### config.mk
export PLATFORM = ihp-sg13g2
export DESIGN_NAME = memory_arbiter
export DESIGN_NICKNAME = d
export VERILOG_FILES = /design/src/rtl/cpu_types_pkg.sv /design/src/rtl/arb_watchdog.sv /design/src/rtl/memory_arbiter.sv
export SDC_FILE = /design/constraint.sdc
export NUM_CORES = 1
export LEC_CHECK = 0
export BUFFER_PORTS_ARGS = -buffer_cell sg13g2_buf_2
export CORE_MARGIN = 20
export CORE_UTILIZATION = 50
export DETAILED_ROUTE_END_ITERATION = 8
export GPL_ROUTABILITY_DRIVEN = 0
export PLACE_DENSITY = 0.77
export SLEW_MARGIN = 0
export SYNTH_ARGS = -nofsm -noshare
export SYNTH_HDL_FRONTEND = slang
export SYNTH_SLANG_ARGS = --single-unit
### constraint.sdc
create_clock -name CLK -period 1.15 [get_ports CLK]
set_input_delay 0.1725 -clock CLK [delete_from_list [all_inputs] [get_ports CLK]]
set_output_delay 0.1725 -clock CLK [all_outputs]
set_load 0.05 [all_outputs]
### src/rtl/cpu_types_pkg.sv
// Shared CPU-side types used by the memory arbiter and its watchdog.
//   word_t     : 32-bit machine word (addresses, load/store data)
//   ramstate_t : handshake state reported by the single-ported RAM
package cpu_types_pkg;

  typedef logic [31:0] word_t;

  typedef enum logic [1:0] {
    FREE   = 2'd0,
    BUSY   = 2'd1,
    ACCESS = 2'd2,
    ERROR  = 2'd3
  } ramstate_t;

endpackage

### src/rtl/arb_watchdog.sv
// Access watchdog for the memory arbiter.
// Counts cycles spent inside a RAM access and flags when the access has
// lasted TIMEOUT cycles, so the arbiter can force a completion.
//   clk, rst_n : clock, asynchronous active-low reset
//   clr        : return the count to zero (response cycle)
//   en         : count this cycle (an access cycle)
//   expired    : this access cycle is the TIMEOUT-th one
module arb_watchdog #(
  parameter int TIMEOUT = 255,
  parameter int CNT_W   = 8
) (
  input  logic clk,
  input  logic rst_n,
  input  logic clr,
  input  logic en,
  output logic expired
);

  logic [CNT_W-1:0] count_q;
  logic [CNT_W-1:0] count_d;

  always_comb begin
    count_d = count_q;
    if (clr) begin
      count_d = '0;
    end else if (en) begin
      count_d = count_q + 1'b1;
    end
  end

  always_ff @(posedge clk or negedge rst_n) begin
    if (!rst_n) begin
      count_q <= '0;
    end else begin
      count_q <= count_d;
    end
  end

  // count_q holds the access cycles already completed, so the current
  // cycle is number count_q+1; it is the last allowed one at TIMEOUT-1.
  assign expired = en && (count_q == CNT_W'(TIMEOUT - 1));

endmodule

### src/rtl/memory_arbiter.sv
// Memory arbiter: shares the single-ported RAM between instruction fetch and
// data load/store, data having priority. Returns one-cycle ihit/dhit pulses
// with load data and forces a flagged completion on RAM error or timeout.
//   CLK, nRST                    : clock, asynchronous active-low reset
//   imemREN, imemaddr            : instruction read request and address
//   dmemREN, dmemWEN, dmemaddr,
//   dmemstore                    : data read/write request, address, store data
//   ihit, imemload               : instruction completion pulse and word
//   dhit, dmemload               : data completion pulse and read word
//   ramREN, ramWEN, ramaddr,
//   ramstore, ramload, ramstate  : RAM-side interface
//   mem_error                    : sticky error flag, cleared only by reset
module memory_arbiter
  import cpu_types_pkg::*;
#(
  parameter int    TIMEOUT  = 255,
  parameter int    CNT_W    = 8,
  parameter word_t ERR_WORD = 32'hBAD1BAD1
) (
  input  logic        CLK,
  input  logic        nRST,
  input  logic        imemREN,
  input  logic [31:0] imemaddr,
  input  logic        dmemREN,
  input  logic        dmemWEN,
  input  logic [31:0] dmemaddr,
  input  logic [31:0] dmemstore,
  output logic        ihit,
  output logic        dhit,
  output logic [31:0] imemload,
  output logic [31:0] dmemload,
  output logic        ramREN,
  output logic        ramWEN,
  output logic [31:0] ramaddr,
  output logic [31:0] ramstore,
  input  logic [31:0] ramload,
  input  logic [1:0]  ramstate,
  output logic        mem_error
);

  typedef enum logic [2:0] {
    IDLE = 3'd0,
    DACC = 3'd1,
    IACC = 3'd2,
    DRSP = 3'd3,
    IRSP = 3'd4
  } arb_state_t;

  arb_state_t state_q, state_d;
  word_t      addr_q, addr_d;
  word_t      store_q, store_d;
  logic       wr_q, wr_d;
  word_t      imemload_q, imemload_d;
  word_t      dmemload_q, dmemload_d;
  logic       mem_error_q, mem_error_d;

  ramstate_t  ram_st;
  logic       wd_clr;
  logic       wd_en;
  logic       wd_expired;

  assign ram_st = ramstate_t'(ramstate);

  arb_watchdog #(
    .TIMEOUT (TIMEOUT),
    .CNT_W   (CNT_W)
  ) u_watchdog (
    .clk     (CLK),
    .rst_n   (nRST),
    .clr     (wd_clr),
    .en      (wd_en),
    .expired (wd_expired)
  );

  always_ff @(posedge CLK or negedge nRST) begin
    if (!nRST) begin
      state_q     <= IDLE;
      addr_q      <= '0;
      store_q     <= '0;
      wr_q        <= 1'b0;
      imemload_q  <= '0;
      dmemload_q  <= '0;
      mem_error_q <= 1'b0;
    end else begin
      state_q     <= state_d;
      addr_q      <= addr_d;
      store_q     <= store_d;
      wr_q        <= wr_d;
      imemload_q  <= imemload_d;
      dmemload_q  <= dmemload_d;
      mem_error_q <= mem_error_d;
    end
  end

  always_comb begin
    state_d     = state_q;
    addr_d      = addr_q;
    store_d     = store_q;
    wr_d        = wr_q;
    imemload_d  = imemload_q;
    dmemload_d  = dmemload_q;
    mem_error_d = mem_error_q;

    unique case (state_q)
      IDLE: begin
        // Data wins a simultaneous request; a read+write strobe pair is
        // resolved as a write and flagged.
        if (dmemWEN || dmemREN) begin
          addr_d  = dmemaddr;
          store_d = dmemstore;
          wr_d    = dmemWEN;
          if (dmemWEN && dmemREN) begin
            mem_error_d = 1'b1;
          end
          state_d = DACC;
        end else if (imemREN) begin
          addr_d  = imemaddr;
          wr_d    = 1'b0;
          state_d = IACC;
        end
      end

      DACC: begin
        // ACCESS is checked first so real data wins over a coincident timeout.
        if (ram_st == ACCESS) begin
          if (!wr_q) begin
            dmemload_d = ramload;
          end
          state_d = DRSP;
        end else if (ram_st == ERROR || wd_expired) begin
          if (!wr_q) begin
            dmemload_d = ERR_WORD;
          end
          mem_error_d = 1'b1;
          state_d     = DRSP;
        end
      end

      IACC: begin
        if (ram_st == ACCESS) begin
          imemload_d = ramload;
          state_d    = IRSP;
        end else if (ram_st == ERROR || wd_expired) begin
          imemload_d  = ERR_WORD;
          mem_error_d = 1'b1;
          state_d     = IRSP;
        end
      end

      // The bubble back through IDLE lets the requester drop its strobe.
      DRSP:    state_d = IDLE;
      IRSP:    state_d = IDLE;
      default: state_d = IDLE;
    endcase
  end

  always_comb begin
    ramREN = 1'b0;
    ramWEN = 1'b0;
    ihit   = 1'b0;
    dhit   = 1'b0;
    wd_en  = 1'b0;
    wd_clr = 1'b0;

    unique case (state_q)
      DACC: begin
        ramREN = !wr_q;
        ramWEN = wr_q;
        wd_en  = 1'b1;
      end
      IACC: begin
        ramREN = 1'b1;
        wd_en  = 1'b1;
      end
      DRSP: begin
        dhit   = 1'b1;
        wd_clr = 1'b1;
      end
      IRSP: begin
        ihit   = 1'b1;
        wd_clr = 1'b1;
      end
      default: begin
        ramREN = 1'b0;
      end
    endcase
  end

  // The RAM only ever sees the captured request, never the live inputs.
  assign ramaddr   = addr_q;
  assign ramstore  = store_q;
  assign imemload  = imemload_q;
  assign dmemload  = dmemload_q;
  assign mem_error = mem_error_q;

endmodule

==> results.md, run 1 <==
- For this design the ratio of total power to cell area is 1500 nW/um2.
- The Metal3 routed wirelength is 15800 um.
- The repair_antennas step left the layout with diodes totalling 0.
- The flow ran to the end, but the final reports show violations.
- The count of filler cells inserted in the layout is 1034.
- The number of placement rows is 42.
- The part of the total power dissipated in sequential elements is 0.373.
- Detailed routing inserted a total of 7030 vias.
- The TritonCTS clock tree is built.
- The signal on the critical path passes through buf_8 -> buf_16 -> inv_8 -> buf_16 -> nor3_2 -> buf_8.
- The post-detailed-placement half-perimeter wirelength is 25400 um.
- The clock share of power is 0.209.
- The final worst-path cycle share is 1.08.
- The class of the tightest hold or removal check is in -> async.
- The wire length on Metal4 is 1350 um.
- Dividing the synthesized area by the synthesized cell count gives 18.5 um2.
- The tightest slew margin relative to the limit is 0.858.
- The final routed wirelength across all metal layers is 36700 um.
- For this run, design rule violations remaining after detail routing come to 0.
- The detailed router put a total of 19500 um of wire on Metal2.
- In the routed layout, each cell is associated on average with a via count of 6.05.
- The number of hold-slack violations in the final timing report was 0.
- The max-fanout violation count is 1.
- The number of port buffers is 267.
- The total overflow left after global routing is 0.
- The peak clock frequency supported by timing is 803 MHz.
- The analysis attributes to net switching a power of 0.00999 W.
- Hold is met by 0.0660 ns.
- Of the total power, combinational logic draws 0.418.
- Power comes to 0.0287 W.
- From left edge to right edge, the die measures 202 um.
- At the pin with the least slew margin, the transition time is 0.356 ns.
- Relative to the synthesized area, the layout overhead comes to 45.7%.
- Of all nets on the critical path, the largest fanout is 5.
- After detailed routing, the average wire length per cell comes to 31.6 um.
- Of the cells placed in the final design, the portion with a size suffix greater than 1 is 0.375.
- On the worst path, the slowest cell contributes a delay of 0.22 ns.
- Clock-pin slew was measured on the worst setup and hold paths at 0.03 ns.
- The number of instances in the synthesized netlist is 706.
- The post-synth net total is 841.
- In the synthesized netlist the dominant register cell turns out to be dfrbpq_1.
- The overall die height is 202 um.
- The internal power of the cells totals 0.0187 W.
- In this run the static leakage power is 605 nW.
- The pin count of the biggest net entering global routing is 17.
- The share of the yosys chip area belonging to registers is 0.528.
- The largest individual stage delay along the critical path comes from the cell dfrbpq_2.
- The number of H-tree levels is 5.
- The worst setup slack after placement is -0.0494 ns.
- The cell area after technology mapping is 13100 um2.
- The final sum of negative setup slack is -0.925 ns.
- Clock tree synthesis inserted a total of 49 buffers.
- The worst setup path is launched from a register.
- Setup repair after global routing could not meet its margin everywhere.
- Once detail routing completed, the nets flagged for antenna violations numbered 0.
- After layout, the minimum clock period comes to 1.24 ns.
- The number of distinct library cells after synthesis is 28.
- The tapcell count is 0.
- Of the total power, the share spent switching nets is 0.348.
- The total area inside the core boundary comes to 25600 um2.
- The final count of pins violating max slew is 0.
- The worst setup path is of the reg -> out kind.
- In this run, the number of DRC markers left after iteration 0 of detailed routing was 436.
- The smallest setup slack after layout is -0.0947 ns.
- For the final database, setup skew stands at 0.00999 ns.
- The clock passes through at most 3 buffers.
- The number of warnings printed during yosys synthesis is 1.
- The final reports fail on fanout limit, setup timing.
- The data required time at the worst endpoint is 0.98 ns.
- The synthesized design contains 141 register bits.
- The die covers 40700 um2.
- CTS placed an instance of buf_8 at the clock tree root.
- The clock net in this run drives a total of 141 sinks.
- Setup violations remaining at the end of the flow were counted as 31.
- The data arrival time of the critical path is 1.07 ns.
- STA classifies the critical path endpoint as an output port.
- Clock latency on the worst-skew pair, taken at its later pin, is 0.37 ns.
- The number of global-route vias before repair was 7037.
- The initial utilization of the core area, before any placement, comes to 0.511.
- The number of antenna violations at the first check in global routing was 0.
- VDD sags by at most 35.0 mV.
- The net total in the final layout is 1286.
- The number of iterations in the first detailed-routing pass is 5.
- The first global-routing pass estimated 53700 um of wire.
- Across the run, the number of max-cap violations was 0.
- In this run the count of I/O pins placed on the die edge is 268.
- The total routing usage reported by global routing is 0.116.
[flip-flops by register name, summed over array words and instances (netlist names)]
name,flops
dmemload,32
imemload,32
mem_error,1
ramaddr,32
ramstore,32
state_q,3
u_watchdog.count_q,8
wr_q,1
[layout by cell type, fill, tap and decap left out, types with 7 or more instances in the layout]
cell type and count:
nor2_1 14, buf_8 72, nor3_1 30, buf_2 294
buf_4 20, mux2_1 97, a21oi_2 7, nand2_1 32
buf_1 68, nor2b_1 31, buf_16 21, dfrbpq_1 138
a21oi_1 65, nand4_1 37, inv_1 72, nand3b_1 14
dlygate4sd3_1 33, o21ai_1 69
[synth_stat cells (6+ instances only)]
cell type / n / area, um2
or2_1: 7 / 63.5
nand3b_1: 14 / 178
nor2_1: 19 / 138
o21ai_1: 69 / 626
nand3_1: 6 / 54.4
a21oi_1: 71 / 644
nor3_1: 33 / 299
mux2_1: 97 / 1760
dfrbpq_1: 141 / 6910
inv_1: 60 / 327
buf_2: 14 / 127
xnor2_1: 6 / 87.1
buf_8: 13 / 307
nand4_1: 37 / 403
buf_1: 28 / 203
buf_4: 7 / 102
nor2b_1: 32 / 290
nand2_1: 32 / 232
[per-stage QoR]
stage | cell area, um2 | cells | utilization
floorplan | 13100 | 706 | -
global placement | 16200 | 1044 | 0.633
detailed placement | 16200 | 1044 | 0.633
CTS | 18600 | 1151 | 0.727
global route | 19100 | 1162 | 0.745
finish | 19100 | 1162 | 0.745
[final timing paths]
kind,from,to,slack (ns),cells after the start
max in group asynchronous,nRST,dmemload[16],0.72,4
min in group CLK,ramload[19],imemload[19],0.08,5
worst max register to register,state_q[0],imemload[1],-0.07,7
worst max-delay path,state_q[0],ramWEN,-0.09,6
worst min register to register,imemload[25],imemload[25],0.30,2
worst min-delay path,nRST,ramstore[25],0.07,1
[kinds of logic after synthesis]
group / after synthesis / share of synthesized area
and+or+nand+nor: 193 / 0.138
AOI/OAI and AO/OA: 144 / 0.101
DFF: 141 / 0.528
buffers and inverters: 125 / 0.0918
muxes: 97 / 0.134
xor gates and xnor gates: 6 / 0.00665
[repair_timing]
item	4_1_cts	5_1_grt
resized for setup	39	47
setup endpoints to repair	18	102
endpoints found under the hold margin	33	0
hold buffers	33	0
setup buffers	12	12
pin swaps	9	13
[cell type report]
| cell class | count | area [um2] | share of cell area |
|---|---|---|---|
| multi-input cells | 440 | 5100 | 0.268 |
| flip-flops and latches | 141 | 6910 | 0.363 |
| inverters | 60 | 339 | 0.0178 |
| clock inverters | 13 | 70.8 | 0.00371 |
| clock buffers | 49 | 1500 | 0.0789 |
| repair buffers | 459 | 5140 | 0.269 |
[routing by layer]
metal   global-route usage  part of all wire  vias up
Metal5                   0          0.000054        -
Metal4             0.00344             0.037        2
Metal3               0.179              0.43      230
Metal2               0.294              0.53     3351
Metal1                   -                 -     3447
[power groups by stage]
stage	logic (W)	registers, W	clock network (W)
floorplan	0.00433	0.0137	0
global placement	0.0106	0.0105	0
detailed placement	0.0107	0.0106	0
CTS	0.0112	0.0106	0.00600
global route	0.0126	0.0109	0.00628
finish	0.0120	0.0107	0.00601
[critical path: cells and delay by family, from the launching register on]
| kind | cells | cell delay [ns] |
|---|---|---|
| and+or+nand+nor | 1 | 0.11 |
| DFF | 1 | 0.22 |
| buffers and inverters | 5 | 0.37 |
No activity file was read; power rests on OpenSTA's default activity.
==> inputs of run 2 (changes only) <==
Settings changed: ABC_AREA set to 1, PLACE_DENSITY 0.77 to 0.79.
==> run 2 against run 1 <==
Net effect: the flow still finishes with violations (fanout limit, setup timing); combinational power decreased by 18%; critical path depth grew 4; cell area fell by 8.6%.
==> results.md, run 2 <==
- The number of cells on the worst hold path is 2.
- The Metal3 routed wirelength was 15300 um (was 15800 um).
- The pin count of the biggest net entering global routing is 17 (unchanged).
- The path type of the worst setup path is reg -> reg (was reg -> out).
- The largest family of logic cells by synthesized area is simple AND/OR/NAND/NOR gates (unchanged).
- RSZ-0062 raised after global routing: yes (unchanged).
- The synthesized-area fraction occupied by ao, oa, aoi and oai cells is 0.0535 (was 0.101).
- The post-CTS clock slew at the launch and capture registers of the worst setup and hold paths is 0.03 ns (about the same).
- The class of the tightest hold or removal check is in -> reg (was in -> async).
- Main area contributors after synthesis: dfrbpq_1 (59%), nand2_2 (6.0%), nand2_1 (5.6%), a21oi_1 (5.0%), mux2_1 (5.0%) (was dfrbpq_1 (53%), mux2_1 (13%), a21oi_1 (4.9%), o21ai_1 (4.8%), nand4_1 (3.1%)).
- The stage delay of the slowest cell on the critical path is 0.20 ns (was 0.22 ns).
- Violated checks: fanout limit, setup timing (unchanged).
- The number of setup violations in the final report was 39 (was 31).
- The clock root buffer is buf_8 (unchanged).
- The number of iterations in the first detailed-routing pass is 5 (unchanged).
- The worst-case clock skew is 0.00567 ns (was 0.00999 ns).
- The simple-gate portion of the synthesized area is 0.258 (was 0.138).
- Result of the run: finished with violations (unchanged).
- The minimum clock period is 1.25 ns (was 1.24 ns).
- Crit path cell chain: inv_2 -> nand3_1 -> buf_1 -> nand2_2 -> nand2_2 -> nand2_2 -> nand2_2 -> buf_4 -> nand2_1 -> nand2_1 (was buf_8 -> buf_16 -> inv_8 -> buf_16 -> nor3_2 -> buf_8).
- The number of remaining DRC errors is 0 (unchanged).
- The most numerous cell in the Yosys netlist was dfrbpq_1 (unchanged).
- The cell area after technology mapping was 11700 um2 (was 13100 um2).
- The effective utilization at floorplan is 0.520 (was 0.511).
- The number of hold-slack violations in the final timing report came to 0 (unchanged).
- The most instantiated flip-flop cell in the synthesis netlist is dfrbpq_1 (unchanged).
- The worst setup slack after placement came to -0.00142 ns (was -0.0494 ns).
- The post-synth net total is 786 (was 841).
- The depth of the most critical reg-to-reg path came to 10 (was 7).
- The remaining global-route overflow was 0 (unchanged).
- The data required time at the worst endpoint came to 1.39 ns (was 0.98 ns).
- The number of clock sinks is 141 (unchanged).
- The leakage power total was 505 nW (was 605 nW).
- The number of port buffers was 267 (unchanged).
- The proportion of layout cells with a drive suffix above 1 is 0.409 (was 0.375).
- The cell area after layout is 17400 um2 (was 19100 um2).
- The highest ir drop seen on vdd came to 14.0 mV (was 35.0 mV).
- The number of distinct library cells after synthesis is 19 (was 28).
- The tightest slew margin relative to the limit is 0.855 (was 0.858).
- The net total in the final layout is 1225 (was 1286).
- The via-per-instance ratio was 5.98 (was 6.05).
- Most used cells in the layout excluding fill and tap cells: buf_2 (287), dfrbpq_1 (139), nand2_1 (89) (was buf_2 (294), dfrbpq_1 (138), mux2_1 (97)).
- The first-pass GRT wire length is 47900 um (was 53700 um).
- The overall die height is 193 um (was 202 um).
- The total routing usage reported by global routing is 0.117 (was 0.116).
- The peak fanout along the critical path came to 6 (was 5).
- The residual antenna-violating net count after detailed routing was 0 (unchanged).
- The tapcell count was 0 (unchanged).
- The peak clock frequency supported by timing is 802 MHz (was 803 MHz).
- The number of warnings printed during yosys synthesis is 1 (unchanged).
- The multiplexer fraction of the synthesized cell area is 0.0496 (was 0.134).
- The total routed wire length on the Metal2 layer is 18300 um (was 19500 um).
- The largest area contributor in the netlist is dfrbpq_1 (unchanged).
- The area growth from synthesis to layout is 48.9% (was 45.7%).
- The CTS buffer count came to 49 (unchanged).
- The final sum of negative setup slack came to -1.25 ns (was -0.925 ns).
- The total of max-cap violations is 0 (unchanged).
- The area enclosed by the die boundary came to 37200 um2 (was 40700 um2).
- The leading cell type in the layout, fill and taps excluded is buf_2 (unchanged).
- The share of the yosys chip area belonging to registers is 0.590 (was 0.528).
- The post-detailed-placement half-perimeter wirelength was 23500 um (was 25400 um).
- The number of global-route vias before repair is 6423 (was 7037).
- The number of antenna diodes is 0 (unchanged).
- The cell seen most often among critical-path stages is nand2_2.
- The detailed-route via count came to 6587 (was 7030).
- The insertion delay of the later-clocked pin in the worst-skew pair is 0.37 ns (about the same).
- The smallest setup slack after layout is -0.0974 ns (was -0.0947 ns).
- The number of antenna violations at the first check in global routing is 0 (unchanged).
- The mean area per synthesized cell came to 18.0 um2 (was 18.5 um2).
- The number of H-tree levels was 5 (unchanged).
- Top post-synthesis cells by count: dfrbpq_1 (141), nand2_1 (91), a21oi_1 (65), nand2_2 (65), nor2_1 (52) (was dfrbpq_1 (141), mux2_1 (97), a21oi_1 (71)).
- The buffer depth of the longest clock path is 3 (unchanged).
- The horizontal die dimension is 193 um (was 202 um).
- The critical path startpoint category was a register (unchanged).
- The type of destination of the critical path was a register (was output port).
- The number of flip-flops and latches in the synthesized netlist is 141 (unchanged).
- The max-fanout violation count was 1 (unchanged).
- The proportion of netlist area held by the largest area contributor was 0.590 (was 0.528).
- The final worst-path cycle share came to 1.08 (about the same).
- The post-synthesis share of cell area spent on xor and xnor gates is 0 (was 0.00665).
- The number of placement rows came to 39 (was 42).
- The post-placement cell area is 14900 um2 (was 16200 um2).
- The TritonCTS clock tree is built (unchanged).
- The master of the slowest instance on the critical path is dfrbpq_2 (unchanged).
- The final count of pins violating max slew is 0 (unchanged).
- The wire length on Metal4 is 2290 um (was 1350 um).
- The power per unit of standard cell area is 1530 nW/um2 (was 1500 nW/um2).
- The area inside the core boundary was 22500 um2 (was 25600 um2).
- The final routed wirelength across all metal layers is 35900 um (was 36700 um).
- The number of instances in the synthesized netlist is 651 (was 706).
- The average wire per standard cell came to 32.6 um (was 31.6 um).
- The slew at the pin closest to its max-slew limit is 0.362 ns (was 0.356 ns).
- The data arrival time of the critical path was 1.49 ns (was 1.07 ns).
- The initial detailed-routing violation count is 492 (was 436).
- The number of primary I/O pins is 268 (unchanged).
run 2: worst paths after layout:
path	to	slack (ns)	startpoint
max	dmemload[31]	-0.1	state_q[1]
min	ramstore[30]	0.02	dmemstore[30]
max reg2reg	dmemload[31]	-0.1	state_q[1]
min reg2reg	dmemload[7]	0.28	dmemload[7]
max in group asynchronous	ramaddr[0]	0.69	nRST
min in group asynchronous	imemload[14]	0.07	nRST
run 2: stage by stage:
step	std cells	utilization	hold WS, ns	power [W]
after detailed placement	987	0.662	0.277	0.0199
after CTS	1092	0.763	0.0000602	0.0260
after global placement	987	0.662	0.275	0.0197
final	1101	0.774	0.0216	0.0266
after floorplan	651	-	0.270	0.0167
after global routing	1101	0.774	0.00816	0.0275
run 2: cell type report:
type,count,area [um2]
flip-flops and latches,141,6910
fillers,838,5070
repair buffers,431,4550
multi-input cells,444,4250
clock buffers,49,1500
inverters,23,136
clock inverters,13,70.8
run 2: logic make-up after synthesis:
family | Yosys count
flops | 141
compound gates | 69
mux | 32
simple gates | 343
buf+inv | 66
run 2: timing repair:
item,CTS,global route
pin swaps,2,5
setup endpoints to repair,3,95
hold buffers,40,5
hold endpoints to repair,47,5
setup buffers,3,4
resized for setup,8,23
run 2: per-layer routing:
| layer | GRT usage | share of wire | up-vias |
|---|---|---|---|
| Metal1 | - | - | 3154 |
| Metal2 | 0.290 | 0.51 | 3065 |
| Metal3 | 0.185 | 0.43 | 357 |
| Metal4 | 0.00435 | 0.064 | 11 |
| Metal5 | 0 | 0.0018 | - |
run 2: worst max-delay path: cells and delay by family, from the launching register on:
family | cells | cell delay [ns]
flops | 1 | 0.20
simple gates | 7 | 0.62
buf+inv | 3 | 0.30
run 2: power by group:
group	switching (W)	total, W	internal (W)
clock network	0.00185	0.00600	0.00415
registers	0.000960	0.0107	0.00979
logic	0.00658	0.00986	0.00328
